`src/rtl/controlador_linha_envase.sv`:
```
// controlador_linha_envase: bottling-line sequencer with fill/cap timeouts, dozen counting and latched faults.
// Define CTRL_ESTOP_EN to add the estop input and fault code 4.
module controlador_linha_envase #(
   parameter int FILL_TIMEOUT = 1000,
   parameter int CAP_TIMEOUT  = 200,
   parameter int DOZEN_SIZE   = 12,
   parameter int DOZ_W        = 8
) (
   input  logic             clk,
   input  logic             reset,
   input  logic             start,
   input  logic             stop,
   input  logic             bottle_sensor,
   input  logic             level_sensor,
   input  logic             cap_done,
   input  logic             vat_low,
   input  logic             clear_fault,
   input  logic             count_clr,
`ifdef CTRL_ESTOP_EN
   input  logic             estop,
`endif
   output logic             motor,
   output logic             valve,
   output logic             capper,
   output logic             alarm,
   output logic [2:0]       fault_code,
   output logic [3:0]       bottles,
   output logic [DOZ_W-1:0] dozens,
   output logic             dozen_done,
   output logic [2:0]       state_o
);
   typedef enum logic [2:0] {IDLE = 3'd0, MOVE, FILL, CAP, COUNT, EXIT, FAULT} state_t;
   localparam int TMAX = FILL_TIMEOUT > CAP_TIMEOUT ? FILL_TIMEOUT : CAP_TIMEOUT;
   localparam int TW = $clog2(TMAX + 1);
   state_t state, nxt;
   logic [TW-1:0] timer;
   logic [2:0] code_n;
   logic stop_lat, clr_stop, estop_i, wrap;
`ifdef CTRL_ESTOP_EN
   assign estop_i = estop;
`else
   assign estop_i = 1'b0;
`endif
   assign motor   = state == MOVE || state == EXIT;
   assign valve   = state == FILL;
   assign capper  = state == CAP;
   assign alarm   = state == FAULT;
   assign state_o = state;
   assign wrap    = state == COUNT && bottles == 4'(DOZEN_SIZE - 1);
   always_comb begin
      nxt = state;
      code_n = fault_code;
      clr_stop = 1'b0;
      case (state)
         IDLE:  if (start && !vat_low) nxt = MOVE;
         MOVE:  if (stop_lat) begin nxt = IDLE; clr_stop = 1'b1; end
                else if (bottle_sensor) nxt = FILL;
         FILL:  if (vat_low) begin nxt = FAULT; code_n = 3'd3; end
                else if (level_sensor) nxt = CAP;
                else if (timer == TW'(FILL_TIMEOUT - 1)) begin nxt = FAULT; code_n = 3'd1; end
         CAP:   if (cap_done) nxt = COUNT;
                else if (timer == TW'(CAP_TIMEOUT - 1)) begin nxt = FAULT; code_n = 3'd2; end
         COUNT: nxt = EXIT;
         EXIT:  if (!bottle_sensor) begin nxt = stop_lat ? IDLE : MOVE; clr_stop = stop_lat; end
         FAULT: if (clear_fault && !vat_low && !estop_i) begin nxt = IDLE; code_n = 3'd0; clr_stop = 1'b1; end
         default: nxt = IDLE;
      endcase
      // emergency stop overrides every other transition
      if (estop_i && state != FAULT) begin
         nxt = FAULT;
         code_n = 3'd4;
         clr_stop = 1'b0;
      end
   end
   always_ff @(posedge clk or posedge reset) begin
      if (reset) begin
         state      <= IDLE;
         timer      <= '0;
         stop_lat   <= 1'b0;
         fault_code <= 3'd0;
         bottles    <= 4'd0;
         dozens     <= '0;
         dozen_done <= 1'b0;
      end else begin
         state      <= nxt;
         fault_code <= code_n;
         timer      <= nxt != state ? '0 : (state == FILL || state == CAP) ? timer + TW'(1) : timer;
         stop_lat   <= !clr_stop && (stop_lat || stop);
         dozen_done <= wrap && !count_clr;
         if (count_clr) begin
            bottles <= 4'd0;
            dozens  <= '0;
         end else if (state == COUNT) begin
            bottles <= wrap ? 4'd0 : bottles + 4'd1;
            if (wrap && dozens != '1) dozens <= dozens + DOZ_W'(1);
         end
      end
   end
endmodule
```
`config.mk`:
```
export PLATFORM = ihp-sg13g2
export DESIGN_NAME = controlador_linha_envase
export DESIGN_NICKNAME = d
export VERILOG_FILES = /design/src/rtl/controlador_linha_envase.sv
export SDC_FILE = /design/constraint.sdc
export NUM_CORES = 1
export LEC_CHECK = 0
export BUFFER_PORTS_ARGS = -buffer_cell sg13g2_buf_2
export CORE_MARGIN = 18
export CORE_UTILIZATION = 55
export CTS_CLUSTER_SIZE = 5
export DETAILED_ROUTE_END_ITERATION = 10
export GPL_TIMING_DRIVEN = 1
export HOLD_SLACK_MARGIN = 0.1
export MAX_ROUTING_LAYER = Metal4
export PLACE_DENSITY = 0.86
export REMOVE_ABC_BUFFERS = 1
export SKIP_CTS_REPAIR_TIMING = 1
export SYNTH_ARGS = -nofsm -noshare
export SYNTH_HDL_FRONTEND = slang
export SYNTH_SLANG_ARGS = --single-unit
```
`constraint.sdc`:
```
create_clock -name clk -period 1.7 [get_ports clk]
set_input_delay 0.34 -clock clk [delete_from_list [all_inputs] [get_ports clk]]
set_output_delay 0.34 -clock clk [all_outputs]
set_load 0.05 [all_outputs]
```
# Yosys cells after proc, flatten, opt, wreduce, memory -nomap -nowiden
# Index checks and enable logic that the tools add are counted.
[classes]
add_sub_neg = 3
n_eq_ne = 16
n_mux = 31
n_reduce_logical = 19
[ops]
columns = ["operator", "n"]
rows = [
  ["two-way mux 3 bit", 16],
  ["two-way mux 8 bit", 3],
  ["case mux 3 bit (7 select lines)", 1],
  ["two-way mux 10 bit", 2],
  ["two-way mux 4 bit", 3],
  ["adder 10 x 1 -> 10 bit (second input constant)", 1],
  ["equality test 10 bit (second input constant)", 1],
  ["equality test 10 x 8 -> 1 bit (second input constant)", 1],
  ["equality test 3 bit (second input constant)", 3],
  ["case mux 3 bit (3 select lines)", 1],
  ["adder 8 x 1 -> 8 bit (second input constant)", 1],
  ["inequality test 8 bit (second input constant)", 1],
  ["equality test 3 x 2 -> 1 bit (second input constant)", 2],
  ["logical AND 1 bit", 6],
  ["AND reduction 6 bit", 1],
  ["nonzero test 2 bit", 3],
  ["adder 4 x 1 -> 4 bit (second input constant)", 1],
  ["equality test 4 bit (second input constant)", 1],
  ["two-way mux 1 bit", 4],
  ["inequality test 2 x 1 -> 1 bit (second input constant)", 2],
  ["equality test 3 x 1 -> 1 bit (second input constant)", 1],
  ["logical NOT 1 bit", 3],
  ["logical NOT 3 bit", 1],
  ["logical OR 1 bit", 3],
  ["7 further kinds", 7],
]
[word_totals]
register_bits = 30
inputBits = 10
out_inout_bits = 23
elab_cells = 76

# Logic depth before layout (Yosys ltp)
# Gate-level depths: netlist of run 1.
[depth]
depth_word = 7
ltp_mapped = 7
mapped_depth_nobuf = 5

# Worst setup path before layout of run 1
# OpenSTA, ideal clock, no wires.
[synth_timing]
kind = "reg-to-reg"
start = "register state[1], in the netlist state_o[1]"
end = "register fault_code[0]"
setup_ns = 0.118
arrival_time_ns = 1.288
required_time_ns = 1.582
slack_ns = 0.294
stages_incl_launch_ff = 7
path_buffers = 1
synth_period_minus_slack_ns = 1.406
cell_sequence = "dfrbpq_1 -> buf_8 -> nand2b_1 -> nor2_1 -> nand2_1 -> nand3b_1 -> a21o_1"
[synth_between]
elab_chain_len = 3
word_cells_on_any_way = 11
classes_between = "eq/ne (8); mux (1); reduce/logical (2)"
[synth_rtl]
columns = ["element", "line", "text"]
rows = [
  ["start: declaration", "35", "state_t state, nxt;"],
  ["start signal: assignment", "85", "state <= nxt;"],
  ["equality test 3 x 2 -> 1 bit (*)", "n/a", ""],
  ["net capper", "24", "output logic capper,"],
  ["inequality test 2 x 1 -> 1 bit (no line) (tied with other cells)", "n/a", ""],
  ["AND reduction 6 bit (no line)", "n/a", ""],
  ["end signal: assignment", "86", "fault_code <= code_n;"],
  ["end: declaration", "26", "output logic [2:0] fault_code,"],
]
# The timed path passes the listed nets; every way through them passes the cells marked *.
# A chain may end at the register's enable or synchronous reset.

# Worst setup path in the final report of run 1
[layout_timing]
start = "register state[1], in the netlist state_o[1]"
end = "output capper"
[layout_between]
elab_chain_len = 1
[layout_rtl]
columns = ["element", "line", "text"]
rows = [
  ["equality test 3 x 2 -> 1 bit", "46", "assign capper = state == CAP;"],
  ["end: declaration", "24", ""],
]
# No other way between the ends.

==> results.tsv, run 1 <==
stage	metric	value	unit
sta	period_share	0.861	
sta	finalMaxSlewViolations	0	
synth	ys_top_cells_by_area	dfrbpq_1 (47%), nor2_1 (6.3%), nand2_1 (3.9%), xnor2_1 (3.9%), a21oi_1 (3.6%)	
global_route	use_metal4	0	
detailed_routing	first_iter_violations	58	
floorplanning	chipHeight	110	um
floorplanning	rows	19	
detailed_routing	drtAntennaViolNets	0	
sta	relSlewSlack	0.901	
layout	final_net_count	244	
detailed_routing	dr.pass1.iters	4	
sta	tns	0	ps
synth	synth_ff_type	dfrbpq_1	
synth	ys_ff_latch	29	
layout	postLayoutCellArea	3370	sq um
synth	yosys.area.top_type	dfrbpq_1	
setup_path	critPathKind	register to output pin	
synth	yosysWarnings	1	
place	gp_congestion	0.568	
setup_path	end_kind	output pin	
global_route	grt.total_usage	0.0869	
setup_path	r2r_slack	350	ps
synth	syn-cell-area	3000	sq um
global_route	grt_max_degree	9	
place	detailed_place_hpwl	4050	um
clock_tree	clkTransAtPathRegs	40	ps
detailed_routing	wire_per_inst	21.8	um
detailed_routing	vias	1406	
power	power_leakage	132	nW
synth	synth_top_area_frac	0.474	
detailed_routing	viasPerCell	5.98	
worst_hold_path	min_from	count_clr	
clock_tree	cts_buffers	9	
sta	rsz0062_at_grt	no	
setup_path	start_kind	register	
run	max_cap_viol_count	0	
place	placed_cell_area	3230	sq um
detailed_routing	drc	0	
global_route	overflow	0	
sta	min_period	1460	ps
setup_path	critPathMaxFanout	7	
synth	yosysSeqAreaShare	0.474	
synth	synth_common_cells	dfrbpq_1 (29), nor2_1 (26), nand2_1 (16)	
global_route	antenna_found_initial	0	
setup_path	timing.rr.end	timer[7]$_DFFE_PP0P_	
global_route	grt_pass1_wl	8460	um
floorplanning	coreArea	5270	sq um
setup_path	cp.arrival	1120	ps
clock_tree	clk_path_buf_depth	2	
place	dp_cells	223	
global_route	grt_pass1_vias	1420	
clock_tree	clk_latency	220	ps
sta	drv_fanout	0	
sta	max_freq	683	MHz
layout	syn2layout_area_growth	12.6	%
synth	yosysUniqueCellTypes	30	
setup_path	r2r_cells	7	
setup_path	crit_path_start	state_o[1]$_DFF_PP0_	
detailed_routing	metal4WireLength	99	um
global_route	grt_use_metal2	0.176	
setup_path	r2r_start	state_o[2]$_DFF_PP0_	
detailed_routing	dr_wl_metal3	1980	um
place	port_buffers	31	
clock_tree	cts_tree	done	
global_route	grtUsagemetal3	0.0852	
layout	instances_no_fill	235	
worst_hold_path	holdPathStages	2	
sta	tightest_slew	247	ps
power	peakVddDrop	2.25	mV
detailed_routing	wl_metal2	3030	um
clock_tree	htreeDepth	3	
layout	drive_gt1_frac	0.196	
floorplanning	tap_cells	0	
synth	avgSynthCellArea	15.8	sq um
clock_tree	root_buffer	buf_4	
outcome	status	finished clean	
global_route	grt_busiest_layer	Metal2	
floorplanning	start_util	0.568	
floorplanning	die_w	110	um
clock_tree	cts.sinks	29	
layout	diodes	0	
worst_hold_path	hold_class	input port to register	
sta	finalClockSkew	7.63	ps
floorplanning	ios	33	
detailed_routing	routed_wl	5110	um
sta	finalHoldViolations	0	
synth	synth.most_common_cell	dfrbpq_1	
setup_path	cp.required	1360	ps
worst_hold_path	hold-path-endpoint	bottles[3]$_DFFE_PP0P_	
sta	setup_viol	0	
power	powerDensity	577	nW/um^2
synth	synth_cells	189	
floorplanning	die-area	12100	sq um
-- cells by family (layout without fill, tap and decap cells) --
group                     Yosys count  after routing  share of synthesized area
and+or+nand+nor                   100            100                      0.303
AOI/OAI and AO/OA                  30             30                     0.0999
DFF                                29             29                      0.474
buffers and inverters              16             62                     0.0575
xor gates and xnor gates           13             13                     0.0630
other                               1              1                    0.00242
-- state kept, by name (all words and copies together), names as in the netlist --
register	flops
bottles	4
dozen_done	1
dozens	8
fault_code	2
state_o	3
stop_lat	1
timer	10
-- power breakdown --
group / internal, mW / total [mW] / switching, mW
Combinational: 0.160 / 0.502 / 0.342
Clock: 0.198 / 0.358 / 0.160
Sequential: 1.03 / 1.09 / 0.0561
-- worst max path at each step --
| stage | cells after the start | to | slack (ps) |
|---|---|---|---|
| floorplan | 5 | timer[0]$_DFFE_PP0P_ | 280 |
| global placement | 7 | timer[4]$_DFFE_PP0P_ | 360 |
| detailed placement | 7 | timer[1]$_DFFE_PP0P_ | 310 |
| CTS | 4 | capper | 220 |
| global route | 4 | capper | 130 |
| finish | 4 | capper | 240 |
-- layout by cell type (no fill, tap or decap), types with 7 or more instances in the layout --
cell      Yosys  layout
nor2b_1       9       9
inv_1         9      12
nor2_1       26      26
nand2_1      16      16
dfrbpq_1     29      29
buf_4         1       9
a21oi_1      12      12
xnor2_1       8       8
nand3_1       7       7
o21ai_1      10      10
buf_1         2      10
buf_2         0      31
-- stage by stage --
step	hold WS, ps	power [mW]	setup WS (ps)	util
2_1_floorplan	286	1.43	275	-
3_3_place_gp	288	1.58	364	0.612
3_5_place_dp	300	1.60	307	0.612
4_1_cts	271	1.95	224	0.639
5_1_grt	264	2.03	128	0.639
6_report	279	1.95	235	0.639
-- critical path, cell delays in order, from the launching register on --
cell and delay [ps]:
dfrbpq_1 240, buf_1 180, nand2b_1 160, nor2_1 150, buf_2 190
-- cell type report --
cell class | count | area (sq um)
Clock buffer | 9 | 131
Clock inverter | 3 | 16.3
Fill cell | 288 | 1900
Inverter | 9 | 49.0
Multi-Input combinational cell | 143 | 1400
Sequential cell | 29 | 1420
Tie cell | 1 | 7.26
Timing Repair Buffer | 41 | 354
-- layer usage --
metal / vias up / share of wire
Metal1: 758 / -
Metal2: 621 / 0.59
Metal3: 27 / 0.39
Metal4: 0 / 0.019
Metal5: - / 0
Note: power is estimated with default switching activity, not from simulation.
==> run 2, diff against run 1 <==
==> constraint.sdc (replaced) <==
create_clock -name clk -period 1.9 [get_ports clk]
set_input_delay 0.38 -clock clk [delete_from_list [all_inputs] [get_ports clk]]
set_output_delay 0.38 -clock clk [all_outputs]
set_load 0.05 [all_outputs]
==> run 2 against run 1 <==
  * Register-to-register slack improved by 180 ps
  * Cell count unchanged
  * First-iteration DRC count rose by 72%
  * Combinational power decreased by 10%
  * Global-route usage about the same
  * Final area unchanged
  * Critical path depth unchanged
  * Clock power shrank 9.2%
  * Sequential power shrank 11%
  * Critical endpoint unchanged
  * Setup slack gained 230 ps
  * Critical path type unchanged
  * Non-clock buffer count unchanged
==> results.tsv, run 2 (synthesis results as in run 1) <==
stage	metric	value	unit	change
clock_tree	root_buffer	buf_4		
worst_hold_path	min_from	fault_code[1]$_DFFE_PP0P_		
layout	postLayoutCellArea	3370	sq um	unchanged
detailed_routing	drc	0		unchanged
layout	drive_gt1_frac	0.196		unchanged
sta	drv_fanout	0		unchanged
detailed_routing	routed_wl	5110	um	unchanged
floorplanning	ios	33		unchanged
power	power	1.74	mW	-10%
layout	syn2layout_area_growth	12.6	%	unchanged
detailed_routing	first_iter_violations	100		+72%
layout	layout_commonest_cell	buf_2		
layout	diodes	0		unchanged
sta	period_share	0.756		
global_route	grt_pass1_wl	8440	um	-0.26%
clock_tree	cts_buffers	9		unchanged
place	dp_cells	223		unchanged
run	max_cap_viol_count	0		unchanged
layout	instances_no_fill	235		unchanged
detailed_routing	dr.pass1.iters	4		unchanged
place	place_ws	532	ps	+225 ps
floorplanning	tap_cells	0		unchanged
clock_tree	clk_latency	220	ps	about the same
sta	timing.final.ws_setup	464	ps	+228 ps
sta	tightest_slew	270	ps	+22.8 ps
floorplanning	start_util	0.568		unchanged
sta	finalMaxSlewViolations	0		unchanged
sta	min_period	1440	ps	
place	port_buffers	31		unchanged
sta	finalHoldViolations	0		unchanged
layout	post-route-util	0.639		unchanged
setup_path	end_kind	output pin		
worst_hold_path	hold_class	register to register		
clock_tree	clkTransAtPathRegs	40	ps	about the same
layout	final_net_count	244		unchanged
setup_path	critPathMaxFanout	6		-1
sta	relSlewSlack	0.892		-0.00908
sta	setup_viol	0		unchanged
floorplanning	die-area	12100	sq um	unchanged
layout	largest_register	timer		
sta	max_freq	696	MHz	
detailed_routing	vias	1381		-1.8%
layout	mostFrequentLayoutCells	buf_2 (31), dfrbpq_1 (29), nor2_1 (26), nand2_1 (16)		
power	powerDensity	517	nW/um^2	-10%
layout	largest_register_ff_count	10		unchanged
floorplanning	chipHeight	110	um	unchanged
floorplanning	coreArea	5270	sq um	unchanged
layout	n_fill_cell	263		-8.7%
setup_path	cp.required	1520	ps	+160 ps
global_route	overflow	0		unchanged
setup_path	r2r_start	state_o[0]$_DFF_PP0_		
place	placed_cell_area	3230	sq um	unchanged
power	power_leakage	137	nW	+4.2%
setup_path	r2r_cells	7		unchanged
global_route	grt.total_usage	0.0872		+0.000239
detailed_routing	wire_per_inst	21.8	um	unchanged
sta	finalClockSkew	5.12	ps	-2.51 ps
place	detailed_place_hpwl	3890	um	-4.0%
worst_hold_path	hold-path-endpoint	fault_code[1]$_DFFE_PP0P_		
global_route	grt_max_degree	9		unchanged
clock_tree	cts.sinks	29		unchanged
setup_path	cp.arrival	1060	ps	-60 ps
setup_path	r2r_slack	530	ps	+180 ps
power	peakVddDrop	2.61	mV	+16%
layout	top_regs	timer (10), dozens (8), bottles (4)		
detailed_routing	viasPerCell	5.88		-1.8%
worst_hold_path	holdPathStages	2		unchanged
floorplanning	rows	19		unchanged
floorplanning	die_w	110	um	unchanged
place	gp_congestion	0.567		about the same
detailed_routing	drtAntennaViolNets	0		unchanged
outcome	status	finished clean		
setup_path	timing.rr.end	timer[5]$_DFFE_PP0P_		
global_route	antenna_found_initial	0		unchanged
clock_tree	cts_tree	done		
global_route	grt_pass1_vias	1446		+1.8%
setup_path	critPathKind	register to output pin		
setup_path	start_kind	register		
sta	rsz0062_at_grt	no		
sta	tns	0	ps	unchanged
clock_tree	clk_path_buf_depth	2		unchanged
sta	hold_slack	294	ps	+15.8 ps
clock_tree	htreeDepth	3		unchanged
==> run 2: cell counts in the layout (fill, tap and decap cells not counted) <==
Identical to the previous run, type by type.
==> run 2: final cells by class <==
cell class              instances  area (sq um)  area share
clock buffers                   9           131      0.0387
clock inverters                 3          16.3     0.00484
inverters                       9          49.0      0.0145
multi-input cells             143          1400       0.414
flip-flops and latches         29          1420       0.421
tie cells                       1          7.26     0.00215
repair buffers                 41           354       0.105
==> run 2: routing by layer <==
metal	global-route usage	part of all wire	routed length [um]	up-vias
Metal3	0.0861	0.40	2020	21
Metal2	0.176	0.58	2970	608
Metal1	-	-	-	752
Metal4	0	0.024	122	0
Metal5	-	0	0	-
==> run 2: worst max path at each step <==
stage,from,endpoint
5_1_grt,state_o[1]$_DFF_PP0_,capper
3_5_place_dp,cap_done,timer[3]$_DFFE_PP0P_
3_3_place_gp,cap_done,timer[4]$_DFFE_PP0P_
6_report,state_o[1]$_DFF_PP0_,capper
2_1_floorplan,state_o[0]$_DFF_PP0_,timer[0]$_DFFE_PP0P_
4_1_cts,state_o[1]$_DFF_PP0_,capper
==> run 2: report_power, final <==
group	total [mW]	switching [mW]	internal, mW
sequential	0.967	0.0452	0.922
combinational	0.451	0.307	0.143
clock	0.325	0.148	0.177
total	1.74	0.501	1.24
==> run 2: worst max-delay path, cell delays in order (launching register included) <==
cell      delay, ps
dfrbpq_1        250
buf_1           130
nand2b_1        130
nor2_1          140
buf_2           180
==> run 3, diff against run 2 <==
==> constraint.sdc (replaced) <==
create_clock -name clk -period 1.38 [get_ports clk]
set_input_delay 0.276 -clock clk [delete_from_list [all_inputs] [get_ports clk]]
set_output_delay 0.276 -clock clk [all_outputs]
set_load 0.05 [all_outputs]
==> run 3 against run 2 <==
  * Sequential share of layout area down 0.31 points
  * Via count up 5.5%
  * Critical path depth unchanged
  * Setup slack worse by 340 ps
  * First-iteration DRC count down 25%
  * Count of clock-buffer cells in the layout unchanged
  * Global-route usage up 0.31 points
  * Flip-flop and latch count unchanged
  * Die area unchanged
  * Worst hold slack worse by 52 ps
  * Clock power up 37%
  * Cell count up 0.43%
  * Largest power group unchanged
  * Highest routed layer unchanged
==> results.tsv, run 3 (synthesis results as in run 1) <==
stage	metric	value	unit	change
clock_tree	clkTransAtPathRegs	30	ps	about the same
power	powerDensity	711	nW/um^2	+38%
power	power	2.42	mW	+39%
sta	rsz0062_at_grt	no		
detailed_routing	wire_per_inst	22.7	um	+4.4%
sta	finalHoldViolations	0		unchanged
detailed_routing	dr.pass1.iters	4		unchanged
sta	finalClockSkew	6.63	ps	+1.52 ps
floorplanning	ios	33		unchanged
layout	postLayoutCellArea	3400	sq um	+0.75%
layout	regArea	1420	sq um	unchanged
floorplanning	rows	19		unchanged
clock_tree	cts_tree	done		
place	detailed_place_hpwl	4020	um	+3.2%
detailed_routing	first_iter_violations	75		-25%
global_route	antenna_found_initial	0		unchanged
clock_tree	cts.sinks	29		unchanged
outcome	status	finished clean		
sta	timing.final.ws_setup	121	ps	-343 ps
sta	min_period	1260	ps	
power	power_leakage	137	nW	-0.42%
layout	top_regs	timer (10), dozens (8), bottles (4)		
place	dp_cells	224		+0.45%
clock_tree	cts_buffers	9		unchanged
floorplanning	chipHeight	110	um	unchanged
global_route	overflow	0		unchanged
clock_tree	clk_path_buf_depth	2		unchanged
setup_path	cp.arrival	980	ps	-80 ps
layout	drive_gt1_frac	0.212		+0.0161
detailed_routing	drc	0		unchanged
sta	setup_viol	0		unchanged
sta	tns	0	ps	unchanged
layout	layout_commonest_cell	buf_2		
clock_tree	htreeDepth	3		unchanged
layout	largest_register_ff_count	10		unchanged
global_route	grt_max_degree	9		unchanged
setup_path	critPathKind	register to output pin		
setup_path	start_kind	register		
layout	n_fill_cell	255		-3.0%
clock_tree	root_buffer	buf_4		
layout	diodes	0		unchanged
place	place_ws	117	ps	-415 ps
sta	max_freq	794	MHz	
run	max_cap_viol_count	0		unchanged
sta	hold_slack	242	ps	-52.2 ps
floorplanning	tap_cells	0		unchanged
layout	syn2layout_area_growth	13.4	%	
worst_hold_path	hold_class	input port to register		
detailed_routing	drtAntennaViolNets	0		unchanged
setup_path	critPathMaxFanout	7		+1
floorplanning	die_w	110	um	unchanged
setup_path	cp.required	1100	ps	-420 ps
place	port_buffers	31		unchanged
sta	relSlewSlack	0.899		+0.00626
layout	post-route-util	0.644		+0.00482
layout	multi_input_area	1400	sq um	+0.65%
place	gp_congestion	0.567		about the same
sta	period_share	0.912		
layout	mostFrequentLayoutCells	buf_2 (32), dfrbpq_1 (29), nor2_1 (25), nand2_1 (16)		
place	placed_cell_area	3240	sq um	+0.28%
floorplanning	die-area	12100	sq um	unchanged
global_route	grt_pass1_wl	8850	um	+4.9%
clock_tree	clk_latency	210	ps	about the same
floorplanning	start_util	0.568		unchanged
floorplanning	coreArea	5270	sq um	unchanged
detailed_routing	viasPerCell	6.17		+5.1%
sta	finalMaxSlewViolations	0		unchanged
sta	drv_fanout	0		unchanged
layout	largest_register	timer		
global_route	grt_pass1_vias	1482		+2.5%
power	peakVddDrop	3.26	mV	+25%
layout	instances_no_fill	236		+0.43%
sta	tightest_slew	254	ps	-15.7 ps
detailed_routing	vias	1457		+5.5%
setup_path	end_kind	output pin		
detailed_routing	routed_wl	5360	um	+4.8%
global_route	grt.total_usage	0.0903		+0.00311
layout	final_net_count	245		+0.41%
[run 3: path summary, 6_finish.rpt]
| check | start | end | slack [ps] | cells past startpoint |
|---|---|---|---|---|
| worst min register to register | fault_code[1]$_DFFE_PP0P_ | fault_code[1]$_DFFE_PP0P_ | 300 | 2 |
| worst max register to register | state_o[2]$_DFF_PP0_ | timer[2]$_DFFE_PP0P_ | 130 | 7 |
| worst min-delay path | count_clr | bottles[3]$_DFFE_PP0P_ | 240 | 2 |
| min in group asynchronous | reset | dozens[1]$_DFFE_PP0P_ | 420 | 2 |
| max in group asynchronous | reset | timer[9]$_DFFE_PP0P_ | 660 | 3 |
| worst max-delay path | state_o[1]$_DFF_PP0_ | capper | 120 | 4 |
[run 3: metal layers]
metal,global-route usage,wire length [um]
Metal4,0,183
Metal5,-,0
Metal2,0.184,3160
Metal3,0.0876,2020
[run 3: layout make-up]
cell class / count / area share
clock buffer: 9 / 0.0384
tie: 1 / 0.00214
timing repair buffer: 42 / 0.109
sequential: 29 / 0.418
multi-input combinational: 143 / 0.413
inverter: 9 / 0.0144
clock inverter: 3 / 0.00481
[run 3: report_power, final]
group / internal (mW) / switching, mW / total [mW]
Clock: 0.244 / 0.201 / 0.445
Combinational: 0.210 / 0.418 / 0.627
Sequential: 1.27 / 0.0738 / 1.34
Total: 1.72 / 0.692 / 2.42
[run 3: critical path, stage by stage, from the launching register on]
cell	delay [ps]
dfrbpq_1	270
buf_2	160
nand2b_2	100
nor2_2	100
buf_4	150
